<file path="src/rtl/alu_req_engine.sv">
// Single-outstanding request engine wrapped around an external combinational ALU:
// registers operands on accept, captures the ALU result one cycle later, holds it until the response handshake.
module alu_req_engine #(
  parameter int TAGW = 4
) (
  input  logic            clk,
  input  logic            reset,
  input  logic            req_valid,
  output logic            req_ready,
  input  logic [3:0]      req_op,
  input  logic [15:0]     req_a,
  input  logic [15:0]     req_b,
  input  logic            req_chain,
  input  logic [TAGW-1:0] req_tag,
  output logic [15:0]     alu_a,
  output logic [15:0]     alu_b,
  output logic [3:0]      alu_op,
  input  logic [15:0]     alu_c,
  input  logic            alu_cout,
  output logic            rsp_valid,
  input  logic            rsp_ready,
  output logic [15:0]     rsp_c,
  output logic            rsp_cout,
  output logic [TAGW-1:0] rsp_tag,
  output logic [15:0]     rsp_count
);

  localparam int DATA_W = 16;

  typedef enum logic [1:0] {
    ST_IDLE  = 2'd0,
    ST_DRIVE = 2'd1,
    ST_RESP  = 2'd2
  } state_t;

  state_t              r_state;
  state_t              w_state_nxt;
  logic                w_accept;
  logic                w_capture;
  logic                w_rsp_done;

  logic [DATA_W-1:0]   r_alu_a_p0;
  logic [DATA_W-1:0]   r_alu_b_p0;
  logic [3:0]          r_alu_op_p0;
  logic [TAGW-1:0]     r_tag_p0;
  logic [DATA_W-1:0]   r_rsp_c_p1;
  logic                r_rsp_cout_p1;
  logic [TAGW-1:0]     r_rsp_tag_p1;
  logic [DATA_W-1:0]   r_last;
  logic [15:0]         r_count;

  assign w_accept   = (r_state == ST_IDLE) && req_valid;
  assign w_capture  = (r_state == ST_DRIVE);
  assign w_rsp_done = (r_state == ST_RESP) && rsp_ready;

  always_ff @(posedge clk) begin
    if (reset) r_state <= ST_IDLE;
    else       r_state <= w_state_nxt;
  end

  always_comb begin
    w_state_nxt = r_state;
    case (r_state)
      ST_IDLE:  if (req_valid) w_state_nxt = ST_DRIVE;
      ST_DRIVE: w_state_nxt = ST_RESP;
      ST_RESP:  if (rsp_ready) w_state_nxt = ST_IDLE;
      default:  w_state_nxt = ST_IDLE;
    endcase
  end

  // p0: operands launched to the ALU on accept; stay put until the next accept
  always_ff @(posedge clk) begin
    if (reset) begin
      r_alu_a_p0  <= '0;
      r_alu_b_p0  <= '0;
      r_alu_op_p0 <= '0;
      r_tag_p0    <= '0;
    end else if (w_accept) begin
      r_alu_a_p0  <= req_chain ? r_last : req_a;
      r_alu_b_p0  <= req_b;
      r_alu_op_p0 <= req_op;
      r_tag_p0    <= req_tag;
    end
  end

  // p1: ALU result captured at the edge leaving DRIVE, held through RESP and IDLE
  always_ff @(posedge clk) begin
    if (reset) begin
      r_rsp_c_p1    <= '0;
      r_rsp_cout_p1 <= 1'b0;
      r_rsp_tag_p1  <= '0;
      r_last        <= '0;
    end else if (w_capture) begin
      r_rsp_c_p1    <= alu_c;
      r_rsp_cout_p1 <= alu_cout;
      r_rsp_tag_p1  <= r_tag_p0;
      r_last        <= alu_c;
    end
  end

  always_ff @(posedge clk) begin
    if (reset)           r_count <= '0;
    else if (w_rsp_done) r_count <= r_count + 16'd1;
  end

  assign req_ready = (r_state == ST_IDLE);
  assign rsp_valid = (r_state == ST_RESP);
  assign alu_a     = r_alu_a_p0;
  assign alu_b     = r_alu_b_p0;
  assign alu_op    = r_alu_op_p0;
  assign rsp_c     = r_rsp_c_p1;
  assign rsp_cout  = r_rsp_cout_p1;
  assign rsp_tag   = r_rsp_tag_p1;
  assign rsp_count = r_count;

endmodule

</file>
<file path="config.mk">
export PLATFORM = asap7
export DESIGN_NAME = alu_req_engine
export DESIGN_NICKNAME = d
export VERILOG_FILES = /design/src/rtl/alu_req_engine.sv
export SDC_FILE = /design/constraint.sdc
export NUM_CORES = 1
export LEC_CHECK = 0
export ABC_CLOCK_PERIOD_IN_PS = 620
export BUFFER_PORTS_ARGS = -buffer_cell BUFx2_ASAP7_75t_R
export CAP_MARGIN = 20
export CORE_MARGIN = 1
export CORE_UTILIZATION = 55
export CORNER = TC
export DETAILED_ROUTE_END_ITERATION = 10
export PLACE_DENSITY_LB_ADDON = 0.2
export SYNTH_ARGS = -nofsm -noshare
export SYNTH_HDL_FRONTEND = slang
export SYNTH_SLANG_ARGS = --single-unit
</file>
<file path="constraint.sdc">
# times in ps, capacitances in fF
create_clock -name clk -period 620 [get_ports clk]
set_input_delay 93 -clock clk [delete_from_list [all_inputs] [get_ports clk]]
set_output_delay 93 -clock clk [all_outputs]
set_load 0.5 [all_outputs]
</file>
# --- After elaboration in Yosys (flattened, before gate mapping) ---
# Index checks and enable logic that the tools add are counted.
totals:
  regBits: 79
  input_bits: 62
  out_inout_bits: 75
  wordCells: 22
op_classes:
  add_sub_neg: 1
  reduce_logical: 4
  eq_ne: 4
  mux: 4
op_table:
  columns: ["op", "n"]
  rows:
  - ["16-bit by 1-bit adder with 16-bit output, second input constant", 1]
  - ["16-bit two-way mux", 1]
  - ["2-bit case mux with 3 select lines", 1]
  - ["2-bit two-way mux", 2]
  - ["2-bit by 1-bit == test with 1-bit output, second input constant", 1]
  - ["2-bit == test, second input constant", 1]
  - ["1-bit logical AND", 2]
  - ["2-bit logical NOT", 1]
  - ["2-bit by 1-bit inequality test with 1-bit output, second input constant", 1]
  - ["2-bit inequality test, second input constant", 1]
  - ["2-bit AND reduction", 1]

# --- Longest topological paths before layout ---
logic_depth:
  depth_word: 3
  depth_mapped: 7
  ltp_nobuf: 5

# --- Worst setup path after synthesis ---
# Ideal clock, no wire load.
synth_timing:
  path_type: "input to register"
  startpoint: "input rsp_ready"
  endpoint: "register r_count[9], in the netlist rsp_count[9]"
  path_buffers: 1
  setup_ps: 17.3
  arrival_ps: 270.7
  t_required_ps: 602.7
  slack_ps: 332.0
  path_stages: 6
  path_cell_list: "INVx1 OR5x1 BUFx3 OR4x1 XNOR2x2 AND2x2"
synth_between:
  elab_chain_len: 1
synth_lines:
  columns: ["item", "line_no", "source"]
  rows:
  - ["start, declared", "21", "input logic rsp_ready,"]
  - ["1-bit logical AND", "54", "assign w_rsp_done = (r_state == ST_RESP) && rsp_ready;"]
  - ["end signal, assigned", "103", "else if (w_rsp_done) r_count <= r_count + 16'd1;"]
  - ["end, declared", "50", "logic [15:0] r_count;"]
# No other way between the ends.
# A chain may end at the register's enable or synchronous reset.

# --- Worst setup path in the final report ---
layout_timing:
  startpoint: "register r_state[0]"
  endpoint: "register r_count[12], in the netlist rsp_count[12]"
layout_between:
  elab_chain_len: 2
layout_lines:
  columns: ["item", "line_no", "source"]
  rows:
  - ["start, declared", "36", "state_t r_state;"]
  - ["start signal, assigned", "58", "else r_state <= w_state_nxt;"]
  - ["2-bit == test", "54", null]
  - ["1-bit logical AND", "54", null]
# No other way between the ends.

==> metrics <==
mapped cell area=49.9 um2; Die W=around 12 um; post-DR vias/cell=around 6.4; clock latency on the worst-skew pair=65 ps; synth warn=1; CTS H-Tree Depth=3; slew margin rel.=0.176; final worst path period share=0.629; worst r2r src=r_state[0]; Max Fclk=2560 MHz; Distinct cells, synth=19; share of cells above drive strength 1=0.503; clock tree sinks=79; M2 wire length=366 um; Worst Setup Start Kind=register; DR iter-0 viols=68; crit-path leading delay family=simple AND/OR/NAND/NOR gates; CTS root buffer=BUFx2; FF+latch count, synth=79; Worst EP required=673 ps; WP buf/inv=1; Worst IR Drop VDD=2130 uV; Detailed Routing Iterations Pass 1=2; post-CTS sizing=0; Hold Path Depth=2; Crit Reg-Reg Endpoint=rsp_count[12]; syn_nets=449; static leakage=about 54 nW; Worst-Margin Slew=between 200 and 300 ps; Final Max Slew Viols=0; Post-route DRC=0; CP Max Fanout=23; # hold bufs at CTS=0; Detailed Place HPWL=between 700 and 800 um; status=finished clean; setup repair bufs after CTS=0; Crit path arrival time=around 440 ps; CP Cell Sequence=INVx1 -> OR5x1 -> OR3x1 -> OAI21x1 -> AND3x2; Layout Utilization=0.710; CTS tree=built; area added between synthesis and finish=23.5%; power density over the cells=5230 nW/um2; clk slew on worst S/H paths=42 ps; number of fill cells in the layout=505; M3 WL post-DR=461 um; clock buffer depth=2; fin crit period=390 ps; slowest stage delay, CP=119 ps; Total GRT Usage=0.0940; DRT Wirelength=approximately 1 mm; Setup Total Neg Slack=0 ps; post-DR wirelength/cell=between 1.5 and 2 um; GRT overflow=0; PortBufs=approximately 140; Max-cap violations=0; WS Path Type=register to register; R2R Setup Slk=230 ps; number of global-route vias before repair=3,621; M4 Routed Length=106 um; total CTS buffers=9; top post-synthesis cells by area=DFFHQNx1 46%, OA211x2 14%, INVx1 7.2%; global-route wire length before repair=1.65 mm; core box area=about 87 um2; Syn Area/Cell=0.129 um2; Worst Hold Class=input port to register; # setup viols final=0; cell taking the most area after synthesis=DFFHQNx1; Slowest-stage cell, CP=DFFHQNx1; die height=11.5 um; Post-Syn Instances=387; ANT nets after route=0; Hold Path Sink=alu_b[11]; largest net degree at the start of global routing=45; Via Count=approximately 3.7k; Routability Congestion=0.547; Yosys top cell area share=0.462; Seq/Total Area, Yosys=0.462; area post-placement=59.9 um2; Hold Path Origin=req_b[11]; die area=133 um2; Fin. Hold Viols=0; Reg2Reg Depth=5; RSZ-0062 raised after global routing=false; std cell rows=34; I/O pin count=137; n_diodes=0; starting density of the core=0.575; final instance area=61.6 um2; clock skew=5.68 ps; Nets=between 500 and 600; CP endpoint kind=register
logic make-up after synthesis:
group | share of synthesized area
flip-flops | 0.462
AO/OA/AOI/OAI | 0.227
XOR/XNOR | 0.0129
buffers and inverters | 0.113
AND/OR/NAND/NOR | 0.185
power breakdown:
| part | leakage (nW) | switching, W | internal (W) |
|---|---|---|---|
| Combinational | 34.1 | 0.0000240 | 0.0000331 |
| Clock | 2.12 | 0.0000527 | 0.0000440 |
| Sequential | 17.7 | 0.00000535 | 0.000163 |
| Total | 53.9 | 0.0000821 | 0.000240 |
cell type report:
| type | count | area (um2) | area share |
|---|---|---|---|
| tap | 68 | 1.98 | 0.0322 |
| inverter | 82 | 3.59 | 0.0582 |
| clock buffer | 13 | 1.49 | 0.0241 |
| sequential | 79 | 23.0 | 0.374 |
| clock inverter | 3 | 0.248 | 0.00402 |
| multi-input combinational | 198 | 21.2 | 0.344 |
| timing repair buffer | 138 | 10.1 | 0.164 |
flip-flops by register name (all words and copies together) (netlist names):
register,count
rsp_cout,1
r_last,16
alu_a,16
rsp_count,16
r_tag_p0,4
rsp_tag,4
alu_op,4
alu_b,16
r_state,2
cells in the final DEF, fill, tap and decap left out, types with 8 or more instances in the layout:
cell type	count
OR2x2	29
AND3x1	13
BUFx2	146
INVx1	82
OR3x1	23
AND2x2	8
AOI211x1	16
DFFHQNx1	79
OA211x2	61
NAND2x1	23
worst register-to-register path, stage delays in order, from the launching register on:
cell	delay, ps
DFFHQNx1	119
INVx1	58
OR5x1	84
OR3x1	68
OAI21x1	21
AND3x2	30
worst max-delay path by stage:
stage,startpoint,endpoint,slack [ps],cells past startpoint
6_report,r_state[0],rsp_count[12],230,5
5_1_grt,r_state[0],rsp_count[15],214,5
4_1_cts,r_state[0],rsp_count[15],232,5
3_5_place_dp,reset,rsp_count[12],229,4
3_3_place_gp,reset,rsp_count[12],231,4
2_1_floorplan,rsp_ready,rsp_count[9],332,6
per-layer routing:
| metal | GRT usage | part of all wire | vias to the layer above |
|---|---|---|---|
| M7 | 0 | 0 | - |
| M6 | 0 | 0 | 0 |
| M5 | 0.0488 | 0.082 | 0 |
| M4 | 0.0442 | 0.10 | 91 |
| M3 | 0.175 | 0.45 | 238 |
| M2 | 0.197 | 0.36 | 1850 |
| M1 | - | - | 1515 |
synth_stat cells, drive strengths merged:
library cell / instances
DFFHQN: 79
OA211: 61
BUF: 28
OR3: 23
AOI21: 1
OR2: 29
AOI211: 16
AND3: 14
AND2: 8
OAI21: 7
INV: 82
NAND2: 23
AO21: 4
OR4: 6
OR5: 1
XNOR2: 4
OA21: 1
stage by stage:
step	hold slack [ps]	total power [W]	setup slack, ps	cells
after global routing	46.0	0.000331	214	581
final	51.6	0.000322	230	581
after CTS	50.9	0.000323	232	581
after global placement	58.1	0.000232	231	565
after floorplan	56.4	0.000213	332	387
after detailed placement	58.0	0.000233	229	565
Power figures use the tool's default switching activity.
